===== src/rtl/alu_op_scheduler.sv =====
// alu_op_scheduler
//
// Shares one combinational ALU between two requesters (A and B). One
// operation is in flight at a time. Requests are arbitrated round-robin,
// the operands and select code are registered onto the ALU inputs, the ALU
// result is captured one cycle later and returned with the owner's ID.
//
// Handshake semantics (all three channels):
//   A transfer happens on a rising clock edge where valid && ready are both
//   high. A producer may raise, change or drop valid/payload freely while
//   ready is low; nothing is consumed until the transfer edge. a_ready and
//   b_ready are combinational and only ever high in IDLE (never both).
//   res_valid/res_data/res_id hold steady until res_ready is seen.
//
// Ports:
//   clk, rst_n              clock, asynchronous active-low reset
//   a_valid/a_ready/a_op/a_x/a_y   requester A operation channel
//   b_valid/b_ready/b_op/b_x/b_y   requester B operation channel
//   alu_sel, alu_a, alu_b   registered ALU select and operands
//   alu_res                 combinational ALU result (N+2 bits signed)
//   res_valid/res_ready/res_data/res_id   result channel (id 0 = A, 1 = B)
//   busy                    high whenever the FSM is not IDLE
//   ops_done                wrapping count of completed result transfers
//   fsm_state               current FSM state (IDLE=0, EXEC=1, DONE=2)

module alu_op_scheduler #(
  parameter int N = 4
) (
  input  logic                clk,
  input  logic                rst_n,

  input  logic                a_valid,
  output logic                a_ready,
  input  logic [2:0]          a_op,
  input  logic signed [N-1:0] a_x,
  input  logic signed [N-1:0] a_y,

  input  logic                b_valid,
  output logic                b_ready,
  input  logic [2:0]          b_op,
  input  logic signed [N-1:0] b_x,
  input  logic signed [N-1:0] b_y,

  output logic [2:0]          alu_sel,
  output logic signed [N-1:0] alu_a,
  output logic signed [N-1:0] alu_b,
  input  logic signed [N+1:0] alu_res,

  output logic                res_valid,
  input  logic                res_ready,
  output logic signed [N+1:0] res_data,
  output logic                res_id,

  output logic                busy,
  output logic [15:0]         ops_done,
  output logic [1:0]          fsm_state
);

  typedef enum logic [1:0] {
    IDLE = 2'd0,
    EXEC = 2'd1,
    DONE = 2'd2
  } state_t;

  state_t state;
  logic   last_id;   // ID of the most recent grant; 1 after reset so A wins the first tie
  logic   grant_a;
  logic   grant_b;

  // Round-robin grant. A lone requester always wins; on a tie the requester
  // that was not granted last wins. Gated by rst_n so neither ready can be
  // seen high while the block is held in reset.
  always_comb begin
    grant_a = 1'b0;
    grant_b = 1'b0;
    if (rst_n && (state == IDLE)) begin
      if (a_valid && (!b_valid || last_id)) begin
        grant_a = 1'b1;
      end else if (b_valid) begin
        grant_b = 1'b1;
      end
    end
  end

  assign a_ready   = grant_a;
  assign b_ready   = grant_b;
  assign fsm_state = state;

  always_ff @(posedge clk or negedge rst_n) begin
    if (!rst_n) begin
      state     <= IDLE;
      alu_sel   <= '0;
      alu_a     <= '0;
      alu_b     <= '0;
      res_valid <= 1'b0;
      res_data  <= '0;
      res_id    <= 1'b0;
      last_id   <= 1'b1;
      busy      <= 1'b0;
      ops_done  <= '0;
    end else begin
      case (state)
        IDLE: begin
          // ALU inputs are loaded only here, so they stay frozen through
          // EXEC and DONE while the result is pending.
          if (grant_a) begin
            alu_sel <= a_op;
            alu_a   <= a_x;
            alu_b   <= a_y;
            res_id  <= 1'b0;
            last_id <= 1'b0;
            busy    <= 1'b1;
            state   <= EXEC;
          end else if (grant_b) begin
            alu_sel <= b_op;
            alu_a   <= b_x;
            alu_b   <= b_y;
            res_id  <= 1'b1;
            last_id <= 1'b1;
            busy    <= 1'b1;
            state   <= EXEC;
          end
        end

        EXEC: begin
          // The ALU has had a full cycle to settle on the registered inputs;
          // its result is taken verbatim, already N+2 bits signed.
          res_data  <= alu_res;
          res_valid <= 1'b1;
          state     <= DONE;
        end

        DONE: begin
          if (res_ready) begin
            res_valid <= 1'b0;
            ops_done  <= ops_done + 16'd1;
            busy      <= 1'b0;
            state     <= IDLE;
          end
        end

        default: begin
          state <= IDLE;
        end
      endcase
    end
  end

endmodule


===== config.mk =====
export PLATFORM = ihp-sg13g2
export DESIGN_NAME = alu_op_scheduler
export DESIGN_NICKNAME = d
export VERILOG_FILES = /design/src/rtl/alu_op_scheduler.sv
export SDC_FILE = /design/constraint.sdc
export NUM_CORES = 1
export LEC_CHECK = 0
export ABC_CLOCK_PERIOD_IN_PS = 1100
export BUFFER_PORTS_ARGS = -buffer_cell sg13g2_buf_4
export CAP_MARGIN = 20
export CELL_PAD_IN_SITES_DETAIL_PLACEMENT = 0
export CELL_PAD_IN_SITES_GLOBAL_PLACEMENT = 2
export CORE_MARGIN = 25
export CORE_UTILIZATION = 29
export DETAILED_ROUTE_END_ITERATION = 8
export HOLD_SLACK_MARGIN = 0.08
export PLACE_DENSITY = 0.78
export SLEW_MARGIN = 20
export SYNTH_ARGS = -nofsm -noshare
export SYNTH_HDL_FRONTEND = slang
export SYNTH_SLANG_ARGS = --single-unit

===== constraint.sdc =====
create_clock -name clk -period 1.1 [get_ports clk]
set_input_delay 0.165 -clock clk [delete_from_list [all_inputs] [get_ports clk]]
set_output_delay 0.165 -clock clk [all_outputs]
set_load 0.02 [all_outputs]

===== ihp-sg13g2_excerpts/config.mk =====
# Some lines of ihp-sg13g2/config.mk
# The design's config.mk overrides what is set with ?=.
export DONT_USE_CELLS += \
sg13g2_lgcp_1 \
sg13g2_sighold \
sg13g2_slgcp_1 \
sg13g2_dfrbp_2
export IO_PLACER_V ?= Metal2
export IO_PLACER_H ?= Metal3
export MIN_ROUTING_LAYER    ?= Metal2
export MAX_ROUTING_LAYER    ?= Metal5

===== ihp-sg13g2_excerpts/tech.lef =====
# Some lines of ihp-sg13g2/lef/sg13g2_tech.lef
LAYER Metal2
  TYPE ROUTING ;
  DIRECTION VERTICAL ;
  PITCH 0.48 ;
  WIDTH 0.20 ;
END Metal2
LAYER Metal3
  TYPE ROUTING ;
  DIRECTION HORIZONTAL ;
  PITCH 0.42 ;
  WIDTH 0.20 ;
END Metal3
LAYER Metal4
  TYPE ROUTING ;
  DIRECTION VERTICAL ;
  PITCH 0.48 ;
  WIDTH 0.20 ;
END Metal4
LAYER Metal5
  TYPE ROUTING ;
  DIRECTION HORIZONTAL ;
  PITCH 0.42 ;
  WIDTH 0.20 ;
END Metal5
# Some lines of ihp-sg13g2/lef/sg13g2_stdcell.lef
SITE CoreSite
  CLASS CORE ;
  SIZE 0.48 BY 3.78 ;
END CoreSite

===== ihp-sg13g2_excerpts/setRC.tcl =====
# Some lines of ihp-sg13g2/setRC.tcl
# kohm/um and pF/um, for estimates until the routed wires are extracted.
set_layer_rc -layer Metal2 -resistance 2.53519E-03 -capacitance 1.69121E-04
set_layer_rc -layer Metal3 -resistance 1.54329E-03 -capacitance 1.82832E-04
set_layer_rc -layer Metal4 -resistance 6.31424E-04 -capacitance 1.66454E-04
set_layer_rc -layer Metal5 -resistance 6.84051E-04 -capacitance 8.57431E-05
set_wire_rc -signal -resistance 2.07259E-03 -capacitance 1.73072E-04
set_wire_rc -clock -resistance 2.48603E-03 -capacitance 1.44812E-04

===== ihp-sg13g2_excerpts/cells.lib =====
/* Excerpt of the cell library that the flow read, with its values unchanged. Cells: for some kinds
   of gate, the type with the most instances after synthesis of run 1. It also covers part of the
   worst setup path after layout of run 1. Delay tables are given for some arcs of that path, cut to
   the rows and columns near its slews and loads. Further tables are examples, with their first few
   index points only. Other cells, attributes and tables are omitted. */
/* ihp-sg13g2/lib/sg13g2_stdcell_typ_1p20V_25C.lib */
library (sg13g2_stdcell_typ_1p20V_25C) {
  delay_model : table_lookup;
  capacitive_load_unit (1,pf);
  leakage_power_unit : "1pW";
  time_unit : "1ns";
  voltage_unit : "1V";
  nom_temperature : 25;
  nom_voltage : 1.2;
  operating_conditions (sg13g2_stdcell_typ_1p20V_25C) {
    process : 1;
    temperature : 25;
    voltage : 1.2;
  }
  lu_table_template (TIMING_DELAY_7x7ds1) {
    variable_1 : input_net_transition;
    variable_2 : total_output_net_capacitance;
  }
  power_lut_template (passive_POWER_7x1ds1) {
    variable_1 : input_transition_time;
  }
  cell (sg13g2_a21oi_1) {
    area : 9.072;
    cell_leakage_power : 114.477;
    pin (Y) {
      direction : "output";
      function : "!((A1*A2)+B1)";
    }
    pin (A1) {
      direction : "input";
      capacitance : 0.00301392;
    }
    pin (A2) {
      direction : "input";
      capacitance : 0.00304949;
    }
    pin (B1) {
      direction : "input";
      capacitance : 0.00287829;
    }
  }
  cell (sg13g2_and4_2) {
    area : 16.3296;
    pin (X) {
      direction : "output";
      function : "(A*B*C*D)";
      timing () {
        related_pin : "D";
        timing_sense : positive_unate;
        timing_type : combinational;
        cell_rise (TIMING_DELAY_7x7ds1) {
          index_1 ("0.0186, 0.0966, 0.174");
          index_2 ("0.001, 0.0468");
          values ( \
            "0.16799, 0.266941", \
            "0.1966, 0.295924", \
            "0.218312, 0.318436" \
          );
        }
      }
    }
    pin (A) {
      direction : "input";
      capacitance : 0.00237367;
    }
    pin (B) {
      direction : "input";
      capacitance : 0.00249258;
    }
    pin (C) {
      direction : "input";
      capacitance : 0.00249039;
    }
    pin (D) {
      direction : "input";
      capacitance : 0.0024971;
    }
  }
  cell (sg13g2_buf_16) {
    area : 45.36;
    pin (X) {
      direction : "output";
      function : "A";
      timing () {
        related_pin : "A";
        timing_sense : positive_unate;
        timing_type : combinational;
        cell_rise (TIMING_DELAY_7x7ds1) {
          index_1 ("0.0186, 0.0966");
          index_2 ("0.001, 0.3744");
          values ( \
            "0.0559696, 0.129942", \
            "0.09361, 0.168776" \
          );
        }
      }
    }
    pin (A) {
      direction : "input";
      capacitance : 0.0170499;
    }
  }
  cell (sg13g2_buf_8) {
    area : 23.5872;
    pin (X) {
      direction : "output";
      function : "A";
      timing () {
        related_pin : "A";
        timing_sense : positive_unate;
        timing_type : combinational;
        cell_rise (TIMING_DELAY_7x7ds1) {
          index_1 ("0.0186, 0.0966");
          index_2 ("0.001, 0.1872");
          values ( \
            "0.0558704, 0.128711", \
            "0.0936785, 0.167695" \
          );
        }
      }
    }
    pin (A) {
      direction : "input";
      capacitance : 0.00856578;
    }
  }
  cell (sg13g2_dfrbpq_1) {
    area : 48.9888;
    cell_leakage_power : 510.516;
    pin (Q) {
      direction : "output";
      function : "IQ";
      timing () {
        related_pin : "CLK";
        timing_sense : non_unate;
        timing_type : rising_edge;
        cell_rise (TIMING_DELAY_7x7ds1) {
          index_1 ("0.0186, 0.0966");
          index_2 ("0.001, 0.0234, 0.039");
          values ( \
            "0.156312, 0.221556, 0.264872", \
            "0.193883, 0.259702, 0.303134" \
          );
        }
      }
    }
    pin (CLK) {
      direction : "input";
      capacitance : 0.00276968;
      internal_power () {
        rise_power (passive_POWER_7x1ds1) {
          index_1 ("0.0186, 0.0966, 0.174");
          values ( \
            "0.0110468, 0.0106605, 0.0106869" \
          );
        }
      }
    }
    pin (D) {
      direction : "input";
      capacitance : 0.00141962;
    }
    pin (RESET_B) {
      direction : "input";
      capacitance : 0.00508666;
    }
    ff (IQ,IQN) {
      clear : "RESET_B'";
      clocked_on : "CLK";
      next_state : "D";
    }
  }
  cell (sg13g2_inv_1) {
    area : 5.4432;
    cell_leakage_power : 63.0032;
    pin (Y) {
      direction : "output";
      function : "!(A)";
    }
    pin (A) {
      direction : "input";
      capacitance : 0.00286745;
    }
  }
  cell (sg13g2_nand2b_1) {
    area : 9.072;
    pin (Y) {
      direction : "output";
      function : "!(!A_N*B)";
      timing () {
        related_pin : "A_N";
        timing_sense : positive_unate;
        timing_type : combinational;
        cell_rise (TIMING_DELAY_7x7ds1) {
          index_1 ("0.0186, 0.0966, 0.174");
          index_2 ("0.001, 0.0234");
          values ( \
            "0.0520899, 0.117563", \
            "0.0854411, 0.151485", \
            "0.106475, 0.173123" \
          );
        }
      }
    }
    pin (A_N) {
      direction : "input";
      capacitance : 0.00224218;
    }
    pin (B) {
      direction : "input";
      capacitance : 0.00302537;
    }
  }
}

# After elaboration in Yosys (flattened, before gate mapping)
# Cells that the tools add are included.
[totals]
regBits = 39
input_bits = 33
out_inout_bits = 40
wordCells = 49
[classes]
addsub = 1
n_eq_ne = 4
mux = 21
n_reduce_logical = 13
[ops]
columns = ["cell", "count"]
rows = [
  ["16-bit by 1-bit adder with 16-bit output, second input constant", 1],
  ["4-bit two-way mux", 4],
  ["1-bit two-way mux", 9],
  ["2-bit AND reduction", 4],
  ["2-bit two-way mux", 3],
  ["3-bit two-way mux", 2],
  ["2-bit case mux with 3 select lines", 1],
  ["2-bit nonzero test", 3],
  ["1-bit case mux with 2 select lines", 2],
  ["3-bit != test, second input constant", 1],
  ["3-bit AND reduction", 1],
  ["2-bit by 1-bit == test with 1-bit output, second input constant", 1],
  ["2-bit == test, second input constant", 1],
  ["1-bit logical AND", 2],
  ["2-bit logical NOT", 1],
  ["2-bit != test, second input constant", 1],
  ["1-bit logical NOT", 1],
  ["1-bit logical OR", 1],
]

# Longest topological paths before layout
# Gate-level depths: netlist of run 1.
[depth]
depth_word = 8
mapped_depth = 6
mapped_depth_nobuf = 4

# Worst setup path after synthesis of run 1
# Ideal clock, no wire load.
[synth_timing]
path_kind = "register to register"
start = "register state[1], in the netlist fsm_state[1]"
end = "register ops_done[11]"
setup_ns = 0.125
arrival_ns = 1.033
required_time_ns = 0.975
setup_slack_ns = -0.057
path_stages_with_launch = 6
n_path_buf = 1
period_less_slack_ns = 1.157
cell_sequence = "dfrbpq_1 -> nand3b_1 -> buf_4 -> nor4_2 -> nand4_1 -> xnor2_1"
[synth_via]
elab_chain_cells = 2
[synth_lines]
columns = ["item", "line_no", "rtl"]
rows = [
  ["start: declaration", "65", "state_t state;"],
  ["start signal: assignment", "91", "state <= IDLE;"],
  ["start signal: assignment", "113", "state <= EXEC;"],
  ["start signal: assignment", "121", "state <= EXEC;"],
  ["2-bit == test", "102", "case (state)"],
  ["2-bit AND reduction (no source line)", "-", ""],
  ["end signal: assignment", "136", "ops_done <= ops_done + 16'd1;"],
  ["end: declaration", "55", "output logic [15:0] ops_done,"],
]
# Every way passes these cells.
# A chain may end at the register's enable or synchronous reset.

# Worst setup path after layout of run 1
[layout_timing]
start = "register last_id"
end = "output port b_ready"
[layout_via]
elab_chain_cells = 4
[layout_lines]
columns = ["item", "line_no", "rtl"]
rows = [
  ["start: declaration", "66", "logic last_id;"],
  ["start signal: assignment", "98", "last_id <= 1'b1;"],
  ["start signal: assignment", "111", "last_id <= 1'b0;"],
  ["start signal: assignment", "119", "last_id <= 1'b1;"],
  ["1-bit logical OR", "77", "if (a_valid && (!b_valid || last_id)) begin"],
  ["1-bit logical AND", "77", ""],
  ["1-bit two-way mux", "77", ""],
  ["1-bit two-way mux", "76", "if (rst_n && (state == IDLE)) begin"],
  ["end: declaration", "39", "output logic b_ready,"],
]
# Every way passes these cells.

# Use of the excerpt's cells after synthesis of run 1
[synth_cells_by_type]
columns = ["lib_cell", "count", "total_area_um2"]
rows = [
  ["dfrbpq_1", 39, 1910.6],
  ["inv_1", 14, 76.2],
  ["a21oi_1", 13, 117.9],
  ["nand2b_1", 12, 108.9],
  ["types not in the excerpt (20)", 79, 890.5],
  ["total", 157, 3104.0],
]

# Cell delays on the worst setup path of the routed design of run 1
# Extracted parasitics: loads include the wires, and delays are computed at the effective capacitance, not at the whole load.
[layout_path_start]
path_kind = "register to output"
launch_clock_arrival_ns = 0.2163
[layout_path_arcs]
columns = ["lib_cell", "arc", "edges", "wire_delay_in_ns", "input_slew_ns", "fanout", "load_pF", "cell_delay_ns"]
rows = [
  ["dfrbpq_1", "CLK to Q", "rise to rise", 0.0000, 0.0400, 4, 0.0165, 0.2119],
  ["nand2b_1", "A_N to Y", "rise to rise", 0.0001, 0.0752, 1, 0.0033, 0.0830],
  ["and4_2", "D to X", "rise to rise", 0.0000, 0.0284, 2, 0.0189, 0.2099],
  ["buf_8", "A to X", "rise to rise", 0.0005, 0.0709, 2, 0.0239, 0.0902],
  ["buf_16", "A to X", "rise to rise", 0.0004, 0.0272, 1, 0.0258, 0.0650],
]
[layout_capture]
arrival_ns = 0.8778
required_time_ns = 0.9350
setup_slack_ns = 0.0572

==> impl_metrics.ini, run 1 <==
[sta]
drv_fanout = 0
fmax_mhz = 959
drv_slew = 0
clock_skew_ns = 0.00757
tightest_slew_ns = 0.239
finalSetupViolCount = 0
slew-limit-headroom_pct = 90.5
finalHoldViolCount = 0
finalCriticalPeriod_ns = 1.04
period_share_pct = 94.8
rsz0062_at_grt = yes

[placement]
place.gp.congestion = 0.524
dp_cells = 244
hpwl_mm = 5.80
portBuffers = 72

[critical_path]
cpPeakStageDelay_ns = 0.21
path_class = reg -> out
cp_slowest_cell = dfrbpq_1
r2r_end = ops_done[15]$_DFFE_PN0P_
critical_path.startpoint = last_id$_DFFE_PN1P_
required_ns = 0.94
critPathCapture = b_ready
timing.critical_path.fanout_max = 4
critPathArrivalTime_ns = 0.88
critPathTopFamily = simple AND/OR/NAND/NOR gates
critical_path_depth = 4
r2r_setup_slack_ns = 0.08
setup.worst_path.start_class = register
reg2reg_depth = 5
path_buf_inv = 2
path_cells = nand2b_1 > and4_2 > buf_8 > buf_16
r2r_start = ops_done[2]$_DFFE_PN0P_
cp-end-kind = primary output

[logic_synthesis]
synthMostInstantiatedCell = dfrbpq_1
synth_cell_types = 24
yosysTopAreaCell = dfrbpq_1
avgSynthCellArea_um2 = 19.8
ys.flop_type = dfrbpq_1
synth_commonest_cells = dfrbpq_1 (39), inv_1 (14), a21oi_1 (13), nand2b_1 (12)
synth_area_leaders = dfrbpq_1 (62%), xnor2_1 (5.1%), a22oi_1 (3.8%)
synth_simple_gate_area_share_pct = 14.5
synth_mux_area_share_pct = 3.51
synth.top_cell.area_share_pct = 61.6
netlist_instances = 157
ys_seq_area_share_pct = 61.6
synth_xor_area_share_pct = 7.48
synth_comb_area_leader = simple AND/OR/NAND/NOR gates
synth-compound-area-share_pct = 8.35
ys.warnings.count = 1
syn_nets = 190
synth-seq-cells = 39
synthesis.area_um2 = 3100

[clocking]
cts_buffers = 9
clk_latency_ns = 0.22
clkSinkCount = 39
clockBufferDepth = 2
htree_levels = 3
cts_root_buf = buf_4
path_clk_slew_ns = 0.05
cts_tree = built

[cells_and_area]
fill_cells = 620
antenna_cells = 0
multi_input_area_um2 = 1060
fin_cells = 269
nets = 298
regArea_um2 = 1920
layout-drive-gt1-share_pct = 37.2
final_util_pct = 46.2
area_growth_pct = 50.1

[grt]
antenna_found_initial = 0
grt_max_degree = 9
gr-total-overflow = 0
grt_pass1_wl_mm = 10.7
first_global_vias = 1510
track_usage_pct = 4.25

[flow_run]
drv_cap = 0

[route]
post_drt_wl_per_cell_um = 26.9
route.detailed.drc = 0
drt-vias-per-instance = 5.24
drt_iter0_drc = 85
drtPass1Iterations = 4
postRouteWirelength_mm = 7.24
num_vias = 1409
final_antenna_net_count = 0

[pwr]
power_w = 0.00509
leakagePower_nw = 370
powerDensity_nw_per_um2 = 1090
ir_drop_mv = 9.87

[floorplan]
design.portCount = 73
die_h_um = 153
start_util_pct = 30.8
fp-row-count = 26
dieArea_um2 = 23600
die_w_um = 153
core-area_um2 = 10100
n_tap_cell = 0

[worst_hold_path]
min_path_type = in -> reg
hold_start = a_x[1]

[status]
status = finished, final reports clean
## power by group
part	switching (W)	total, W	internal, W
Sequential	0.000211	0.00280	0.00259
Combinational	0.000729	0.00162	0.000889
Clock	0.000321	0.000675	0.000353
## metrics by stage
step	hold WS, ns	worst slack (ns)	TNS, ns	instance area (um^2)
global route	0.0873	-0.0320	-0.0709	4660
global placement	0.274	0.0105	0	4340
floorplan	0.262	0.0212	0	3110
finish	0.109	0.0572	0	4660
detailed placement	0.275	0.00222	0	4340
CTS	0.0948	0.00439	0	4550
## flip-flops by register name, indices dropped and copies added, names as in the netlist
signal     cells
alu_a          4
res_id         1
res_valid      1
alu_sel        3
res_data       6
busy           1
last_id        1
ops_done      16
alu_b          4
fsm_state      2
## tightest hold or removal path, delay by kind of cell
kind | cells | cell delay [ns]
compound gates | 1 | 0.05
buf+inv | 2 | 0.08
## cell families (layout without fill, tap and decap cells)
| logic type | Yosys count | count (layout) |
|---|---|---|
| AND/OR/NAND/NOR | 48 | 48 |
| AO/OA/AOI/OAI | 26 | 26 |
| multiplexers | 6 | 6 |
| buffers and inverters | 22 | 134 |
| XOR/XNOR | 16 | 16 |
| flip-flops | 39 | 39 |
## placed cells by master, fill, tap and decap left out, drive strengths merged
cell,count
buf,118
dfrbpq,39
inv,15
a21oi,13
nand2b,12
xnor2,11
a22oi,11
nand2,8
nand3,8
mux2,6
xor2,5
nor2,5
nand4,3
and4,3
nor2b,2
or2,2
nor3,2
and2,1
nand3b,1
nor4,1
o21ai,1
a21o,1
dlygate4sd3,1
## routing by layer
metal	global-route usage [%]	wire length, um	vias up	share of wire [%]
Metal5	0	0	-	0
Metal4	0	39	0	0.54
Metal3	7.66	3550	11	49
Metal2	9.53	3650	614	50
Metal1	-	-	784	-
## area by class of cell
cell class                      instances  share of cell area (%)
Sequential cell                        39                    41.1
Timing Repair Buffer                  105                    30.7
Multi-Input combinational cell         96                    22.8
Clock buffer                           14                    3.58
Inverter                               14                    1.63
Clock inverter                          1                   0.117
## how the worst min path moves through the flow
stage	endpoint	slack [ns]	cells after the start
2_1_floorplan	alu_a[0]$_DFFE_PN0P_	0.26	0
3_3_place_gp	ops_done[15]$_DFFE_PN0P_	0.27	1
3_5_place_dp	ops_done[15]$_DFFE_PN0P_	0.28	1
4_1_cts	alu_a[3]$_DFFE_PN0P_	0.09	3
5_1_grt	alu_a[0]$_DFFE_PN0P_	0.09	3
6_report	alu_a[1]$_DFFE_PN0P_	0.11	3
## repair_timing
action | 4_1_cts | 5_1_grt
setup endpoints to repair | 2 | 19
gates resized for setup | 4 | 8
hold endpoints to repair | 0 | 1
pin swaps | 2 | 6
cloned | 0 | 0
hold buffers | 0 | 1
setup buffers | 3 | 6
Power figures use the tool's default switching activity.
==> inputs of run 2 (changes only) <==
==> constraint.sdc (replaced) <==
create_clock -name clk -period 1.1 [get_ports clk]
set_input_delay 0 -clock clk [delete_from_list [all_inputs] [get_ports clk]]
set_output_delay 0 -clock clk [all_outputs]
set_load 0.02 [all_outputs]
==> run 2 against run 1 <==
Highest routed layer unchanged; critical path type unchanged; final cell count is 12% higher; register-to-register slack hardly changed; largest power group unchanged; hold slack better by 0.17 ns; combinational power barely moved; utilization rose by 4.1 points.
==> impl_metrics.ini, run 2 (same netlist as run 1, synthesis figures left out) <==
[route]
postRouteWirelength_mm = 7.44
final_antenna_net_count = 0
route.detailed.drc = 0
drt-vias-per-instance = 5.03
num_vias = 1510
drt_iter0_drc = 78
drtPass1Iterations = 3
post_drt_wl_per_cell_um = 24.8

[grt]
track_usage_pct = 4.38
gr-total-overflow = 0
grt_pass1_wl_mm = 11.2
first_global_vias = 1593
antenna_found_initial = 0
grt_max_degree = 9

[critical_path]
timing.critical_path.fanout_max = 8
required_ns = 1.10
reg2reg_depth = 6
critPathArrivalTime_ns = 1.03
setup.worst_path.start_class = register
r2r_end = alu_b[3]$_DFFE_PN0P_
r2r_start = fsm_state[1]$_DFFE_PN0P_
cp-end-kind = primary output
r2r_setup_slack_ns = 0.09
path_class = reg -> out

[worst_hold_path]
min_path_type = reg -> reg
holdPathEnd = ops_done[15]$_DFFE_PN0P_
hold_start = ops_done[15]$_DFFE_PN0P_
hold_depth = 1

[flow_run]
drv_cap = 0

[pwr]
ir_drop_mv = 11.6
leakagePower_nw = 355
powerDensity_nw_per_um2 = 1000
power_w = 0.00510

[sta]
slew-limit-headroom_pct = 90.5
drv_fanout = 0
finalCriticalPeriod_ns = 1.03
tightest_slew_ns = 0.238
finalHoldViolCount = 0
period_share_pct = 93.9
drv_slew = 0
finalSetupTns_ns = 0
fmax_mhz = 968
rsz0062_at_grt = yes
finalSetupViolCount = 0
clock_skew_ns = 0.00533

[placement]
place.gp.congestion = 0.525
portBuffers = 72
hpwl_mm = 5.74
dpl-instance-area_um2 = 4280

[clocking]
clkSinkCount = 39
cts_buffers = 9
htree_levels = 3
cts_root_buf = buf_4
cts_tree = built
path_clk_slew_ns = 0.04
clk_latency_ns = 0.23
clockBufferDepth = 2

[cells_and_area]
area_growth_pct = 63.5
antenna_cells = 0
fin_area_um2 = 5080
nets = 329
mostFrequentLayoutCells = buf_4 (82), dfrbpq_1 (33), dlygate4sd3_1 (32)
mostFrequentLayoutCell = buf_4
regMostFlops = ops_done
reg_top3 = ops_done (16), res_data (6)
fill_cells = 583
regArea_um2 = 1920
largest_register_ffs = 16
layout-drive-gt1-share_pct = 32.3
multi_input_area_um2 = 1060
final_util_pct = 50.3

[floorplan]
n_tap_cell = 0
fp-row-count = 26
die_w_um = 153
core-area_um2 = 10100
dieArea_um2 = 23600
design.portCount = 73
start_util_pct = 30.8
die_h_um = 153

[status]
status = finished, final reports clean
[run 2: cell count changes in the layout (fill, tap and decap cells not counted)]
cell / delta
buf_1: +5
dfrbpq_2: +2
dlygate4sd3_1: +31
and4_2: +1
buf_8: -4
buf_4: +2
dfrbpq_1: -2
buf_16: -1
buf_2: -2
nor2_2: -1
nor2_1: +1
and4_1: -1
[run 2: timing repair]
action	4_1_cts	5_1_grt
pin swaps	0	7
setup buffers	0	9
endpoints found under the setup margin	2	10
gates resized for setup	3	7
gates cloned	0	0
hold endpoints to repair	22	0
hold buffers	32	0
[run 2: metal layers]
layer   GRT usage [%]  wire length [um]  share of wire (%)  vias up
Metal5              0                 0                  0        -
Metal2           10.3              3830                 52      663
Metal1              -                 -                  -      843
Metal4              0                13               0.17        0
Metal3           7.54              3590                 48        4
[run 2: critical path, cell delays in order (launching register included)]
cell	delay (ns)
dfrbpq_2	0.21
nor2_1	0.12
and4_2	0.26
buf_8	0.11
buf_4	0.10
[run 2: cell type report]
type,instances,area share (%)
Timing Repair Buffer,136,36.3
Clock buffer,14,3.29
Inverter,14,1.50
Sequential cell,39,37.8
Clock inverter,1,0.107
Multi-Input combinational cell,96,20.9
[run 2: metrics by stage]
stage                     setup slack, ns  std cells  hold WS, ns
after floorplan                    0.0212        157       0.0970
after global placement             0.0481        244        0.176
after detailed placement           0.0349        244        0.177
after CTS                         0.00519        291        0.289
after global routing              -0.0155        300        0.303
final                              0.0666        300        0.284
[run 2: worst max path at each step]
stage	from	end	slack (ns)	cells past startpoint
3_5_place_dp	fsm_state[1]$_DFFE_PN0P_	ops_done[7]$_DFFE_PN0P_	0.03	4
5_1_grt	fsm_state[1]$_DFFE_PN0P_	a_ready	-0.02	4
3_3_place_gp	fsm_state[1]$_DFFE_PN0P_	ops_done[15]$_DFFE_PN0P_	0.05	5
2_1_floorplan	ops_done[4]$_DFFE_PN0P_	ops_done[15]$_DFFE_PN0P_	0.02	4
4_1_cts	fsm_state[1]$_DFFE_PN0P_	a_ready	0.005	4
6_report	fsm_state[1]$_DFFE_PN0P_	a_ready	0.07	4
[run 2: power breakdown]
part	switching [W]	internal, W	total [W]
Combinational	0.000713	0.000894	0.00161
Clock	0.000328	0.000353	0.000682
Sequential	0.000219	0.00259	0.00281
Total	0.00126	0.00384	0.00510
==> inputs of run 3 (changes only) <==
- CORE_ASPECT_RATIO: not set -> 1.75
==> run 3 against run 2 <==
Sequential share of layout area fell by 0.18 points; largest power group unchanged; clock-buffer cell count did not move; largest cell class unchanged; critical path type is now reg -> reg; design area rose by 0.11%.
==> impl_metrics.ini, run 3 (same netlist as run 1, synthesis figures left out) <==
[cells_and_area]
antenna_cells = 0
area_growth_pct = 63.7
final_util_pct = 49.4
largest_register_ffs = 16
layout-drive-gt1-share_pct = 32.0
multi_input_area_um2 = 1070
reg_top3 = ops_done (16), res_data (6)
mostFrequentLayoutCell = buf_4
fill_cells = 591
fin_cells = 303
mostFrequentLayoutCells = buf_4 (83), dfrbpq_1 (37), buf_1 (32)
regArea_um2 = 1910
regMostFlops = ops_done
nets = 332

[sta]
finalHoldViolCount = 0
finalCriticalPeriod_ns = 1.03
finalSetupViolCount = 0
clock_skew_ns = 0.00449
drv_slew = 0
rsz0062_at_grt = no
tightest_slew_ns = 0.205
period_share_pct = 93.5
finalSetupTns_ns = 0
fmax_mhz = 973
slew-limit-headroom_pct = 91.8
drv_fanout = 0

[placement]
hpwl_mm = 6.03
place.gp.congestion = 0.549
portBuffers = 72
dp_cells = 251

[critical_path]
r2r_start = fsm_state[1]$_DFFE_PN0P_
r2r_setup_slack_ns = 0.07
cp-end-kind = register
critPathArrivalTime_ns = 1.14
path_class = reg -> reg
timing.critical_path.fanout_max = 3
setup.worst_path.start_class = register
required_ns = 1.22
critical_path.startpoint = fsm_state[1]$_DFFE_PN0P_

[floorplan]
dieArea_um2 = 24000
fp-row-count = 35
core-area_um2 = 10300
die_w_um = 128
n_tap_cell = 0
design.portCount = 73
start_util_pct = 30.2
die_h_um = 187

[route]
drt-vias-per-instance = 5.01
drt_iter0_drc = 42
postRouteWirelength_mm = 7.78
route.detailed.drc = 0
drtPass1Iterations = 4
final_antenna_net_count = 0
post_drt_wl_per_cell_um = 25.7
num_vias = 1517

[grt]
first_global_vias = 1639
gr-total-overflow = 0
grt_max_degree = 9
track_usage_pct = 4.81
grt_pass1_wl_mm = 11.7
antenna_found_initial = 0

[clocking]
clk_latency_ns = 0.23
cts_tree = built
cts_buffers = 9
cts_root_buf = buf_4
htree_levels = 3
clkSinkCount = 39
clockBufferDepth = 2
path_clk_slew_ns = 0.04

[pwr]
leakagePower_nw = 370
powerDensity_nw_per_um2 = 1010
ir_drop_mv = 6.26

[flow_run]
drv_cap = 0

[status]
status = finished, final reports clean

[worst_hold_path]
hold_start = rst_n
min_path_type = in -> reg
==> run 3: cell types whose count changed in the layout (fill, tap and decap cells not counted) <==
cell / previous run / this run
buf_2: 3 / 6
buf_1: 31 / 32
dfrbpq_1: 33 / 37
nor2_1: 5 / 4
dlygate4sd3_1: 32 / 31
buf_8: 2 / 1
buf_4: 82 / 83
nor2_2: 0 / 1
dfrbpq_2: 6 / 2
==> run 3: worst max-delay path, cell delays in order, from the launching register on <==
cell and delay [ns]:
dfrbpq_2 0.20, nor2_2 0.08, buf_2 0.09, nand3_1 0.08, nand2_1 0.06, o21ai_1 0.04
dlygate4sd3_1 0.37
==> run 3: where the power goes <==
part           internal, W  total, W  switching, W
Clock             0.000353  0.000684      0.000331
Combinational     0.000927   0.00169      0.000761
Sequential         0.00258   0.00277      0.000185
==> run 3: timing repair <==
item                                    4_1_cts  5_1_grt
endpoints found under the setup margin        7       14
pin swaps                                     1        6
endpoints found under the hold margin        20        0
hold buffers                                 31        0
setup buffers                                 0        6
resized for setup                             2        6
==> run 3: metrics by stage <==
| step | instance area, um^2 | hold WS (ns) | setup slack [ns] | power (W) |
|---|---|---|---|---|
| floorplan | 3110 | 0.0970 | 0.0212 | 0.00349 |
| CTS | 5010 | 0.107 | -0.00137 | 0.00518 |
| detailed placement | 4330 | 0.176 | -0.0308 | 0.00439 |
| global placement | 4320 | 0.173 | 0.0399 | 0.00437 |
| finish | 5080 | 0.107 | 0.0718 | 0.00514 |
| global route | 5080 | 0.103 | 0.00526 | 0.00543 |
==> run 3: cell type report <==
type                    instances  share of cell area [%]
clock inverters                 1                   0.107
clock buffers                  14                    3.28
repair buffers                139                    36.5
flip-flops and latches         39                    37.7
inverters                      14                    1.50
multi-input cells              96                    21.0
==> run 3: metal layers <==
layer	wire (um)	vias up	share of wire (%)	GRT usage, %
Metal1	-	852	-	-
Metal2	4550	651	58	13.2
Metal3	3200	14	41	6.80
Metal4	41	0	0.53	0
Metal5	0	-	0	0
==> run 3: final timing paths <==
check / endpoint / cells after the start
max: last_id$_DFFE_PN1P_ / 6
min: alu_sel[2]$_DFFE_PN0P_ / 4
max reg2reg: last_id$_DFFE_PN1P_ / 6
min reg2reg: ops_done[15]$_DFFE_PN0P_ / 1
max in group asynchronous: res_data[0]$_DFFE_PN0P_ / 3
min in group asynchronous: alu_a[1]$_DFFE_PN0P_ / 2
